`config.mk`:
```
export PLATFORM = asap7
export DESIGN_NAME = nd_2to1
export DESIGN_NICKNAME = d
export VERILOG_FILES = /design/src/rtl/nd_2to1.sv
export SDC_FILE = /design/constraint.sdc
export NUM_CORES = 1
export LEC_CHECK = 0
export ABC_AREA = 1
export CORE_ASPECT_RATIO = 0.75
export CORE_MARGIN = 1
export CORE_UTILIZATION = 40
export CORNER = WC
export CTS_BUF_LIST = BUFx2_ASAP7_75t_R
export DETAILED_ROUTE_END_ITERATION = 6
export DONT_BUFFER_PORTS = 1
export PLACE_DENSITY = 0.64
export SLEW_MARGIN = 10
export SYNTH_ARGS = -nofsm -noshare
export SYNTH_HDL_FRONTEND = slang
export SYNTH_SLANG_ARGS = --single-unit
```
`constraint.sdc`:
```
# times in ps, capacitances in fF
create_clock -name gch_clk -period 430 [get_ports gch_clk]
set_clock_uncertainty 10 [all_clocks]
set_input_delay 86 -clock gch_clk [delete_from_list [all_inputs] [get_ports gch_clk]]
set_output_delay 86 -clock gch_clk [all_outputs]
set_load 1 [all_outputs]
```
`src/rtl/nd_2to1.sv`:
```
// Two-input 4-phase message merger: per-input FIFOs feed one registered 4-phase output channel.
// Latency: input written at edge t, snd0_req high after t+1 at the earliest. Full FIFO stalls rcvK_ack low.
// Build option ND_2TO1_RR_ARB_EN selects round-robin arbitration; otherwise input 0 has fixed priority.
module nd_2to1 #(
    parameter int FSZ = 2,
    parameter int ASZ = 8,
    parameter int DSZ = 8,
    parameter int RSZ = 4
) (
    input  logic           gch_clk,
    input  logic           gch_reset,
    output logic           gch_ready,
    input  logic           rcv0_req,
    output logic           rcv0_ack,
    input  logic [ASZ-1:0] rcv0_src,
    input  logic [ASZ-1:0] rcv0_dst,
    input  logic [DSZ-1:0] rcv0_dat,
    input  logic [RSZ-1:0] rcv0_red,
    input  logic           rcv1_req,
    output logic           rcv1_ack,
    input  logic [ASZ-1:0] rcv1_src,
    input  logic [ASZ-1:0] rcv1_dst,
    input  logic [DSZ-1:0] rcv1_dat,
    input  logic [RSZ-1:0] rcv1_red,
    output logic           snd0_req,
    input  logic           snd0_ack,
    output logic [ASZ-1:0] snd0_src,
    output logic [ASZ-1:0] snd0_dst,
    output logic [DSZ-1:0] snd0_dat,
    output logic [RSZ-1:0] snd0_red
);
    localparam int PW = (FSZ > 1) ? $clog2(FSZ) : 1;
    localparam int CW = $clog2(FSZ + 1);

    typedef struct packed {
        logic [ASZ-1:0] src;
        logic [ASZ-1:0] dst;
        logic [DSZ-1:0] dat;
        logic [RSZ-1:0] red;
    } msg_t;

    typedef enum logic [1:0] {IDLE, SEND, WAIT} state_t;

    msg_t          mem_q [2][FSZ];
    logic [PW-1:0] head_q [2], head_d [2], tail_q [2], tail_d [2];
    logic [CW-1:0] cnt_q [2], cnt_d [2];
    logic [1:0]    ack_q, ack_d, req_in, wr_en, rd_en, ne;
    msg_t          msg_in [2];
    msg_t          out_q, out_d, head_msg;
    state_t        state_q, state_d;
    logic          snd_req_q, snd_req_d, ready_q, ready_d, win, pop;
`ifdef ND_2TO1_RR_ARB_EN
    logic          prio_q, prio_d;
`endif

    assign req_in    = {rcv1_req, rcv0_req};
    assign msg_in[0] = '{rcv0_src, rcv0_dst, rcv0_dat, rcv0_red};
    assign msg_in[1] = '{rcv1_src, rcv1_dst, rcv1_dat, rcv1_red};
    assign ne        = {cnt_q[1] != '0, cnt_q[0] != '0};

`ifdef ND_2TO1_RR_ARB_EN
    // prio_q holds the input favoured on contention, i.e. the one that did not win last.
    assign win = (ne[0] && ne[1]) ? prio_q : ne[1];
`else
    assign win = !ne[0];
`endif
    assign pop      = (state_q == IDLE) && (ne != 2'b00);
    assign rd_en    = pop ? (win ? 2'b10 : 2'b01) : 2'b00;
    assign head_msg = mem_q[win][head_q[win]];

    always_comb begin
        ack_d = ack_q;
        wr_en = 2'b00;
        for (int k = 0; k < 2; k++) begin
            // A pop in the same cycle frees a slot, so a full FIFO may still accept.
            wr_en[k] = req_in[k] && !ack_q[k] && ((cnt_q[k] != CW'(FSZ)) || rd_en[k]);
            if (!req_in[k])
                ack_d[k] = 1'b0;
            else if (wr_en[k])
                ack_d[k] = 1'b1;
            tail_d[k] = tail_q[k];
            head_d[k] = head_q[k];
            if (wr_en[k])
                tail_d[k] = (tail_q[k] == PW'(FSZ - 1)) ? '0 : tail_q[k] + 1'b1;
            if (rd_en[k])
                head_d[k] = (head_q[k] == PW'(FSZ - 1)) ? '0 : head_q[k] + 1'b1;
            cnt_d[k] = cnt_q[k] + CW'(wr_en[k]) - CW'(rd_en[k]);
        end
    end

    always_comb begin
        state_d   = state_q;
        out_d     = out_q;
        snd_req_d = snd_req_q;
        ready_d   = 1'b1;
`ifdef ND_2TO1_RR_ARB_EN
        prio_d    = pop ? !win : prio_q;
`endif
        case (state_q)
            IDLE: if (pop) begin
                out_d     = head_msg;
                snd_req_d = 1'b1;
                state_d   = SEND;
            end
            SEND: if (snd0_ack) begin
                snd_req_d = 1'b0;
                state_d   = WAIT;
            end
            WAIT: if (!snd0_ack) state_d = IDLE;
            default: state_d = IDLE;
        endcase
    end

    always_ff @(posedge gch_clk) begin
        for (int k = 0; k < 2; k++)
            if (wr_en[k]) mem_q[k][tail_q[k]] <= msg_in[k];
    end

    always_ff @(posedge gch_clk) begin
        if (!gch_reset) begin
            state_q   <= IDLE;
            out_q     <= '0;
            snd_req_q <= 1'b0;
            ready_q   <= 1'b0;
            ack_q     <= 2'b00;
`ifdef ND_2TO1_RR_ARB_EN
            prio_q    <= 1'b0;
`endif
            for (int k = 0; k < 2; k++) begin
                head_q[k] <= '0;
                tail_q[k] <= '0;
                cnt_q[k]  <= '0;
            end
        end else begin
            state_q   <= state_d;
            out_q     <= out_d;
            snd_req_q <= snd_req_d;
            ready_q   <= ready_d;
            ack_q     <= ack_d;
`ifdef ND_2TO1_RR_ARB_EN
            prio_q    <= prio_d;
`endif
            for (int k = 0; k < 2; k++) begin
                head_q[k] <= head_d[k];
                tail_q[k] <= tail_d[k];
                cnt_q[k]  <= cnt_d[k];
            end
        end
    end

    assign gch_ready = ready_q;
    assign rcv0_ack  = ack_q[0];
    assign rcv1_ack  = ack_q[1];
    assign snd0_req  = snd_req_q;
    assign snd0_src  = out_q.src;
    assign snd0_dst  = out_q.dst;
    assign snd0_dat  = out_q.dat;
    assign snd0_red  = out_q.red;
endmodule
```
* Yosys cells after proc, flatten, opt, wreduce, memory -nomap -nowiden
Memory sizes are Yosys's and may differ from the RTL's.
Cells that the tools add are included.
** Operators by class
- Add/sub/neg operators :: 8
- Order comparisons :: 5
- Equal/unequal tests :: 7
- Mux-type cells :: 36
- Bitwise gates (word level) :: 9
- Reduce and logical (&&, ||, !) cells :: 22
** Operators by type and width (count)
- $mux W28 :: 5
- $mux W56 :: 2
- $demux W28 S1 :: 2
- $mux W1 :: 18
- $mux W2 :: 7
- $ne A2 B2 Y1 const B :: 5
- $reduce_bool A2 Y1 :: 4
- $logic_and A1 B1 Y1 :: 7
- $ge A2 B2 Y1 const B :: 3
- $not A1 Y2 :: 3
- $or A1 B1 Y1 :: 6
- $pmux W2 S3 :: 1
- $reduce_and A2 Y1 :: 3
- $reduce_and A3 Y1 :: 2
- $add A1 B1 Y1 const B :: 4
- $add A2 B1 Y2 :: 2
- $lt A2 B1 Y1 const B :: 2
- $sub A2 B1 Y2 :: 2
- $logic_not A1 Y1 :: 3
- $eq A2 B1 Y1 const B :: 1
- $eq A2 B2 Y1 const B :: 1
- $logic_not A2 Y1 :: 1
- $logic_or A1 B1 Y1 :: 2
- $pmux W1 S2 :: 1
** Word-level totals
- Flip-flop bits (word level) :: 34
- RAM bits :: 120
- Input bits :: 61
- Output and inout port bits :: 32
- Word-level logic and storage cells :: 100
- Memories kept :: 4
** Memory list
- mem_q :: depth 2, bits a word 56, rd ports 1, clocked after Yosys merged registers in 0, wr ports 2, line 44 : msg_t mem_q [2][FSZ];
- cnt_q :: depth 2, bits a word 2, rd ports 2, clocked after Yosys merged registers in 0, wr ports 2, line 46 : logic [CW-1:0] cnt_q [2], cnt_d [2];
- head_q :: depth 2, bits a word 1, rd ports 3, clocked after Yosys merged registers in 0, wr ports 2, line 45 : logic [PW-1:0] head_q [2], head_d [2], tail_q [2], tail_d [2];
- tail_q :: depth 2, bits a word 1, rd ports 2, clocked after Yosys merged registers in 0, wr ports 2, line 45

* Depth between registers and ports, before layout
Gate-level depths: netlist of run 1.
An unclocked memory read counts as a cell.
- Depth after elaboration :: 10
- Mapped depth :: 9
- Gate-level depth less buffers :: 8

* Worst setup path after synthesis of run 1
OpenSTA, ideal clock, no wires.
- Kind :: register to register
- Start point :: register state_q[1]
- End point :: memory tail_q[0][1] in the netlist's numbering
- Library setup time :: 29.6 ps
- Arrival :: 393.3 ps
- Data required time :: 390.4 ps
- Setup slack :: -2.9 ps
- Cell stages (with the launch flop) :: 9
- Buffers on the path :: 2
- Clock period less this slack :: 432.9 ps
- Cells stage by stage :: DFFHQNx1 > NAND2x2 > NOR2x1 > NAND2x1 > AOI21x1 > NAND2x1 > BUFx5 > BUFx6f > AND3x1
** RTL lines
- start: declaration :: line 50 : state_t state_q, state_d;
- start signal: assignment :: line 135 : state_q <= state_d;
- end: declaration :: line 45

==> results.cfg, run 1 <==
[synthesis]
synthesis.nets = 936
syn_area_um2 = 107
postSynthAreaPerCell_um2 = 0.122
async_flop_share_pct = 0
ys_types = 22
ys_seq_elements = 154
syn-instance-count = 875
ys_warn_count = 1
yosysSeqAreaShare_pct = 42.1
ys.flop_type = DFFHQNx1

[clocking]
numCtsBuffers = 17
clock_latency_ps = 132
ctsLongestPathBuffers = 2
clockRootBuffer = BUFx2
path_clk_slew_ps = 64
htreeDepth = 4
clock-sinks = 154
cts_tree = done

[drt]
wl_m4_um = 141
drtIter0Drc = 144
ant_nets = 0
finalWirelength_mm = 2.08
drt-m2-wl_um = 991
wl_per_cell_um = 1.74
dr.max_layer_used = M5
dr.pass1.iters = 3
drc = 0
vias = 7209
wl_m3_um = 897
vias_per_cell = 6.04

[sta]
setup_violations = 0
tightest_slew_ps = 201
fin_ws_ps = 9.04
rsz0062_at_grt = true
drv_slew = 0
max_freq_mhz = 2380
setup_tns_ps = 0
relSlewSlack_pct = 37.3
hold_ws_ps = 16.4
period_share_pct = 97.9
hold_violations = 0
period_minus_slack_ps = 421

[power_and_ir_drop]
swShare_pct = 36.2
intPower_mw = 0.777
seqPwrFrac_pct = 45.8
clkPwrFrac_pct = 13.7
vdd_drop_max_mv = 2.73
pwr-share-comb_pct = 40.5
p_switching_mw = 0.442
p_leak_nw = 1350
p_per_area_mw_per_mm2 = 9680

[critical_path]
path_delay_family = simple AND/OR/NAND/NOR gates
critPathKind = reg2reg
crit_slowest_cell = DFFHQNx1
crit_chain = BUFx2, NAND2x1, NAND2x2, NOR2x2, OAI21x1, NOR2x2, BUFx2, NAND2x1, NAND2x1
crit_fanout = 9
arrival_ps = 517
ff2ff_setup_slack_ps = 9
cp_num_buf_inv = 2
cp_common_cell = NAND2x1
required_ps = 526
worstSetupEndpointType = flop
max_stage_delay_ps = 108
startpoint_type = flop

[placed_design]
placed_cells = 958
dpl.hpwl_mm = 1.38
routabilityCongestion = 0.542
io_buffers = 0
post-place-ws_ps = 7.24

[floorplanning]
start_util_pct = 40.4
die-area_um2 = 337
io_pins = 93
core_um2 = 264
die_x_um = 20.9
die_h_um = 16.1
rows = 52

[final_layout]
layout-drive-gt1-share_pct = 29.5
area_delta_synth_final_pct = 18.1
final_cells = 1193
fill_cells = 1391
antenna_cells = 0
nets = 1137

[grt]
grt_pass1_vias = 6736
grt_overflow = 0
grt_max_degree = 45
grt_pass1_wl_mm = 3.30
track_usage_pct = 7.70

[worst_hold_path]
min-delay-path-class = in2reg

[run_status]
outcome = finished, final reports clean

[flow_run]
maxCapViolCount = 0
cell usage in the layout (no fill, tap or decap), drive strengths merged:
cell type,count
OR3,3
NAND2,236
DFFHQN,154
INV,116
BUF,253
AO21,117
AOI211,1
NOR2,97
OA21,31
AND3,4
OA211,2
OAI21,33
NAND3,1
AND2,8
AOI21,33
routing by layer:
metal | up-vias | GRT usage, %
M7 | - | 0
M1 | 3111 | -
M5 | 0 | 1.80
M3 | 236 | 13.8
M6 | 0 | 0
M4 | 59 | 2.70
M2 | 3803 | 19.5
repair_timing:
item,CTS,global route
resized for setup,2,9
pin swaps,0,6
cloned,0,1
hold buffers,180,11
setup endpoints to repair,14,121
setup buffers,0,12
hold endpoints to repair,124,15
cells by family (layout without fill, tap and decap cells):
logic type	after synthesis	after routing	synth area share, %
simple gates	349	349	29.0
compound gates	217	217	20.2
buf+inv	155	369	8.73
flops	154	154	42.1
worst paths after layout:
| path | end | from | cells past startpoint |
|---|---|---|---|
| worst min register to register | snd0_dst[7] | snd0_dst[7] | 2 |
| worst max-delay path | mem_q[1][30] | cnt_q[0][2] | 9 |
| worst max register to register | mem_q[1][30] | cnt_q[0][2] | 9 |
| worst min-delay path | state_q[1] | snd0_ack | 5 |
state kept, by name (all words and copies together), names as in the netlist, 4 cells and up:
name / flops
mem_q: 112
snd0_src: 8
snd0_dat: 8
snd0_red: 4
snd0_dst: 8
cnt_q: 4
power by group through the flow:
stage | Combinational, mW | Sequential [mW] | Clock [mW]
after floorplan | 0.421 | 0.567 | 0
after CTS | 0.489 | 0.560 | 0.169
after global routing | 0.525 | 0.566 | 0.182
after detailed placement | 0.460 | 0.575 | 0
after global placement | 0.459 | 0.575 | 0
final | 0.494 | 0.559 | 0.167
worst register-to-register path, stage delays in order (launching register included):
cell      delay [ps]
DFFHQNx1         108
BUFx2             43
NAND2x1           23
NAND2x2           23
NOR2x2            20
OAI21x1           33
NOR2x2            24
BUFx2             62
NAND2x1           31
NAND2x1           19
Yosys cell counts, types with 7 or more instances:
master	instances	share of area, %
AO21x1	117	9.6
BUFx3	7	0.57
OAI21x1	33	3.6
INVx1	102	4.2
DFFHQNx1	154	42
AND2x2	8	0.66
NAND2x1	233	19
AOI21x1	33	3.6
BUFx2	39	2.7
NOR2x1	94	7.7
OA21x2	31	3.0
final cells by class:
cell class / count / area [µm²] / share of cell area (%)
Sequential cell: 154 / 44.9 / 35.6
Clock buffer: 19 / 1.39 / 1.10
Timing Repair Buffer: 234 / 18.4 / 14.6
Tap cell: 104 / 3.03 / 2.41
Clock inverter: 13 / 0.962 / 0.764
Multi-Input combinational cell: 566 / 52.7 / 41.8
Inverter: 103 / 4.59 / 3.64
metrics by stage:
| step | instance area, µm² | power (mW) | utilization [%] |
|---|---|---|---|
| 2_1_floorplan | 107 | 0.988 | - |
| 3_3_place_gp | 108 | 1.03 | 41.1 |
| 3_5_place_dp | 108 | 1.03 | 41.1 |
| 4_1_cts | 124 | 1.22 | 47.0 |
| 5_1_grt | 126 | 1.27 | 47.8 |
| 6_report | 126 | 1.22 | 47.8 |
Note: power is estimated with default switching activity, not from simulation.
==> run 2: changes to the inputs <==
--- a/config.mk
+++ b/config.mk
@@ -5,7 +5,7 @@
 export SDC_FILE = /design/constraint.sdc
 export NUM_CORES = 1
 export LEC_CHECK = 0
-export ABC_AREA = 1
+export ABC_AREA = 0
 export CORE_ASPECT_RATIO = 0.75
 export CORE_MARGIN = 1
 export CORE_UTILIZATION = 40
==> run 2 against run 1 <==
  * First-iteration DRC count rose by 49%
  * Via count increased by 7.2%
  * Synthesized cell count decreased by 2.4%
  * Largest cell class unchanged
  * Highest routed layer unchanged
==> results.cfg, run 2 <==
[synthesis]
ys_seq_elements = 154
synth_top_area_share_pct = 42.5
syn-instance-count = 854
synth_commonest_cells = 154 x DFFHQNx1, 125 x INVx1, 94 x AND3x1
syn_area_um2 = 106
ys_warn_count = 1
synth.area.top_cells = DFFHQNx1 42%, AND3x1 7.8%, OA211x2 6.3%, NAND2x1 5.2%, INVx1 5.2%
yosysSeqAreaShare_pct = 42.5
synthesis.nets = 915
ys_types = 28
postSynthAreaPerCell_um2 = 0.124
synth_top_cell_by_area = DFFHQNx1
async_flop_share_pct = 0
synth_most_common_cell = DFFHQNx1
ys.flop_type = DFFHQNx1

[drt]
finalWirelength_mm = 2.36
vias_per_cell = 6.85
vias = 7725
drt-m2-wl_mm = 1.06
wl_per_cell_um = 2.09
drc = 0
wl_m3_um = 945
ant_nets = 0
dr.pass1.iters = 3
wl_m4_um = 286
drtIter0Drc = 214

[critical_path]
worstSetupEndpointType = flop
critPathKind = reg2reg
crit_fanout = 26
startpoint_type = flop
required_ps = 548
arrival_ps = 538

[final_layout]
nets = 1074
final_cells = 1127
final_common_cell = BUFx2
fill_cells = 1396
final_cell_mix = 234 x BUFx2, 151 x DFFHQNx1, 124 x INVx1
layout-drive-gt1-share_pct = 39.3
area_delta_synth_final_pct = 13.5
antenna_cells = 0
largest_reg_flops = 112

[run_status]
outcome = finished, final reports clean

[grt]
grt_pass1_vias = 6747
grt_max_degree = 41
grt_pass1_wl_mm = 3.62
track_usage_pct = 8.59
grt_overflow = 0

[clocking]
htreeDepth = 4
clock-sinks = 154
cts_tree = done
clockRootBuffer = BUFx2
ctsLongestPathBuffers = 2
path_clk_slew_ps = 63
clock_latency_ps = 130
cts_setup_buffers = 0
numCtsBuffers = 17

[sta]
relSlewSlack_pct = 34.6
drv_slew = 0
period_share_pct = 97.8
tightest_slew_ps = 209
max_freq_mhz = 2380
rsz0062_at_grt = false
setup_tns_ps = 0
hold_violations = 0
setup_violations = 0
hold_ws_ps = 14.7
period_minus_slack_ps = 420

[power_and_ir_drop]
swShare_pct = 31.4
p_leak_nw = 1360
vdd_drop_max_mv = 2.34
pwr-share-comb_pct = 30.1
p_switching_mw = 0.294
seqPwrFrac_pct = 52.4
intPower_mw = 0.641
clkPwrFrac_pct = 17.5
p_per_area_mw_per_mm2 = 7800

[floorplanning]
die-area_um2 = 334
io_pins = 93
core_um2 = 258
start_util_pct = 41.0
die_x_um = 20.8
rows = 51
die_h_um = 16.1

[worst_hold_path]
min-delay-path-class = in2reg

[placed_design]
placed_cells = 895
io_buffers = 0
dpl.hpwl_mm = 1.63
routabilityCongestion = 0.558

[flow_run]
maxCapViolCount = 0
run 2: changes by cell type in the layout (fill, tap and decap cells not counted), moves of 55 or more:
cell | before | now
OA211x2 | 2 | 57
AO21x1 | 115 | 60
OR3x1 | 3 | 59
NOR2x1 | 93 | 30
NAND2x1 | 231 | 63
AND3x1 | 4 | 94
run 2: repair_timing:
| action | CTS | global route |
|---|---|---|
| gates resized for setup | 0 | 3 |
| endpoints found under the setup margin | 16 | 10 |
| pin swaps | 1 | 0 |
| gates cloned | 1 | 0 |
| hold endpoints to repair | 154 | 43 |
| hold buffers | 165 | 35 |
run 2: through the flow:
step,area (µm²),util [%],setup slack [ps],power (mW)
5_1_grt,120,46.5,0.620,0.969
2_1_floorplan,106,-,31.4,0.739
3_3_place_gp,103,39.9,13.7,0.749
3_5_place_dp,103,39.9,8.36,0.750
6_report,120,46.5,9.67,0.936
4_1_cts,117,45.5,6.21,0.933
run 2: final cells by class:
cell class                      instances  area (µm²)  share of cell area, %
Multi-Input combinational cell        482        46.7                   38.9
Clock buffer                           18        1.31                   1.09
Clock inverter                         13       0.977                  0.814
Tap cell                              102        2.97                   2.48
Sequential cell                       154        45.0                   37.5
Inverter                              125        5.48                   4.57
Timing Repair Buffer                  233        17.6                   14.7
run 2: logic make-up after synthesis:
kind of cell,share of synthesized area (%)
compound gates,22.1
xor+xnor,0.152
buf+inv,13.5
flops,42.5
simple gates,21.7
run 2: path summary, 6_finish.rpt:
path	startpoint	endpoint	slack [ps]	depth (start not counted)
hold reg to reg	snd0_req	snd0_req	82	1
setup / recovery	cnt_q[0][1]	snd0_dat[5]	10	6
hold / removal	snd0_ack	snd0_req	15	4
setup reg to reg	cnt_q[0][1]	snd0_dat[5]	10	6
run 2: power groups by stage:
stage               logic, mW  clock network, mW  registers (mW)
finish                  0.282              0.164           0.490
global route            0.297              0.177           0.495
detailed placement      0.246                  0           0.504
global placement        0.246                  0           0.503
CTS                     0.276              0.166           0.490
floorplan               0.244                  0           0.495
run 2: critical path, cell delays in order (launching register included):
cell and delay [ps]:
DFFHQNx1 106, BUFx2 49, AND2x2 47, BUFx5 61, NAND2x1 32, OA211x2 63
OA211x2 49
run 2: routing by layer:
layer	track usage [%]	share of wire [%]
M4	3.52	12
M6	0	0
M2	23.2	45
M7	0	0
M5	1.91	2.7
M3	13.9	40
==> run 3: changes to the inputs <==
--- a/config.mk
+++ b/config.mk
@@ -6,14 +6,14 @@
 export NUM_CORES = 1
 export LEC_CHECK = 0
 export ABC_AREA = 0
-export CORE_ASPECT_RATIO = 0.75
+export CORE_ASPECT_RATIO = 1.5
 export CORE_MARGIN = 1
 export CORE_UTILIZATION = 40
 export CORNER = WC
 export CTS_BUF_LIST = BUFx2_ASAP7_75t_R
 export DETAILED_ROUTE_END_ITERATION = 6
 export DONT_BUFFER_PORTS = 1
-export PLACE_DENSITY = 0.64
+export PLACE_DENSITY = 0.62
 export SLEW_MARGIN = 10
 export SYNTH_ARGS = -nofsm -noshare
 export SYNTH_HDL_FRONTEND = slang
==> constraint.sdc (replaced) <==
# times in ps, capacitances in fF
create_clock -name gch_clk -period 531 [get_ports gch_clk]
set_clock_uncertainty 10 [all_clocks]
set_input_delay 106.2 -clock gch_clk [delete_from_list [all_inputs] [get_ports gch_clk]]
set_output_delay 106.2 -clock gch_clk [all_outputs]
set_load 1 [all_outputs]
==> run 3 against run 2 <==
  * Worst setup slack improved by 37 ps
  * Highest routed layer unchanged
  * Non-clock buffer count fell by 65
  * Sequential cell count did not move
  * Hold slack got worse by 2.9 ps
  * Total power fell by 19%
  * Die area rose by 0.21%
  * Global-route usage fell by 0.087 points
==> results.cfg, run 3 (same netlist as run 2, synthesis figures left out) <==
[grt]
grt_pass1_wl_mm = 3.50
track_usage_pct = 8.51
grt_overflow = 0
grt_max_degree = 58
grt_pass1_vias = 6772

[final_layout]
antenna_cells = 0
nets = 1008
largest_reg_flops = 112
area_delta_synth_final_pct = 9.94
multi_input_area_um2 = 46.5
final_cell_mix = 176 x BUFx2, 151 x DFFHQNx1, 124 x INVx1
layout-drive-gt1-share_pct = 35.2
register_area_um2 = 45.0
final_common_cell = BUFx2
fill_cells = 1434
final_cells = 1106

[flow_run]
maxCapViolCount = 0

[drt]
vias_per_cell = 6.57
vias = 7266
wl_per_cell_um = 2.12
drtIter0Drc = 174
dr.pass1.iters = 4
ant_nets = 0
finalWirelength_mm = 2.34
drc = 0

[power_and_ir_drop]
seqPwrFrac_pct = 52.5
p_leak_nw = 1270
clkPwrFrac_pct = 17.7
swShare_pct = 31.3
fin_total_pwr_mw = 0.754
vdd_drop_max_mv = 1.72
intPower_mw = 0.517
p_switching_mw = 0.236
pwr-share-comb_pct = 29.8
p_per_area_mw_per_mm2 = 6490

[critical_path]
worstSetupEndpointType = flop
arrival_ps = 585
startpoint_type = flop
crit_fanout = 28
required_ps = 632
critPathKind = reg2reg

[sta]
setup_violations = 0
max_freq_mhz = 2070
drv_slew = 0
setup_tns_ps = 0
relSlewSlack_pct = 22.4
fin_ws_ps = 46.9
hold_violations = 0
rsz0062_at_grt = false
period_minus_slack_ps = 484
tightest_slew_ps = 248
period_share_pct = 91.2

[clocking]
ctsLongestPathBuffers = 2
numCtsBuffers = 17
cts_setup_buffers = 0
clock-sinks = 154
path_clk_slew_ps = 63
clockRootBuffer = BUFx2
clock_latency_ps = 132
htreeDepth = 4
cts_tree = done

[placed_design]
placed_cells = 928
io_buffers = 0
routabilityCongestion = 0.551
post-place-ws_ps = 84.7
dpl.hpwl_mm = 1.66

[floorplanning]
die_x_um = 15.3
start_util_pct = 40.5
die_h_um = 21.9
rows = 73
die-area_um2 = 335
core_um2 = 261
io_pins = 93

[worst_hold_path]
min-delay-path-class = in2reg

[run_status]
outcome = finished, final reports clean
==> run 3: metal layers <==
metal | wire length, µm | vias to the layer above | track usage, %
M7 | 0 | - | 0
M6 | 0 | 0 | 0
M5 | 57 | 0 | 2.24
M4 | 140 | 59 | 2.27
M3 | 1320 | 286 | 19.6
M2 | 826 | 3937 | 16.8
M1 | - | 2984 | -
==> run 3: final timing paths <==
path                    start      endpoint  slack, ps  cells after the start
setup / recovery  cnt_q[0][0]  mem_q[1][23]         47                      5
hold / removal    rcv0_src[2]  mem_q[0][50]         12                      3
setup reg to reg  cnt_q[0][0]  mem_q[1][23]         47                      5
hold reg to reg      snd0_req      snd0_req         75                      1
==> run 3: per-stage QoR <==
stage / hold slack (ps) / instance area [µm²] / util, %
final: 11.8 / 116 / 44.6
after CTS: 0.763 / 114 / 43.9
after global placement: 76.0 / 103 / 39.6
after floorplan: 72.6 / 106 / -
after detailed placement: 76.7 / 103 / 39.6
after global routing: 0.0476 / 116 / 44.6
==> run 3: area by class of cell <==
cell class                      instances  share of cell area (%)
Timing Repair Buffer                  168                    10.9
Inverter                              125                    4.72
Sequential cell                       154                    38.7
Tap cell                              146                    3.66
Clock inverter                         14                   0.891
Clock buffer                           18                    1.13
Multi-Input combinational cell        481                    40.0
==> run 3: timing repair <==
item	in CTS	in global routing
hold buffers	121	25
gates resized for setup	0	0
endpoints found under the hold margin	154	25
==> run 3: critical path: stages (launching register included) <==
cell	delay [ps]
DFFHQNx1	127
AND4x1	89
OA31x2	84
AND2x4	71
AO21x2	48
BUFx2	26
==> run 3: power by group through the flow <==
stage                     clock [mW]  combinational [mW]  sequential, mW
after floorplan                    0               0.198           0.401
after global placement             0               0.198           0.408
after detailed placement           0               0.200           0.408
after CTS                      0.135               0.224           0.397
after global routing           0.143               0.238           0.400
final                          0.133               0.225           0.396
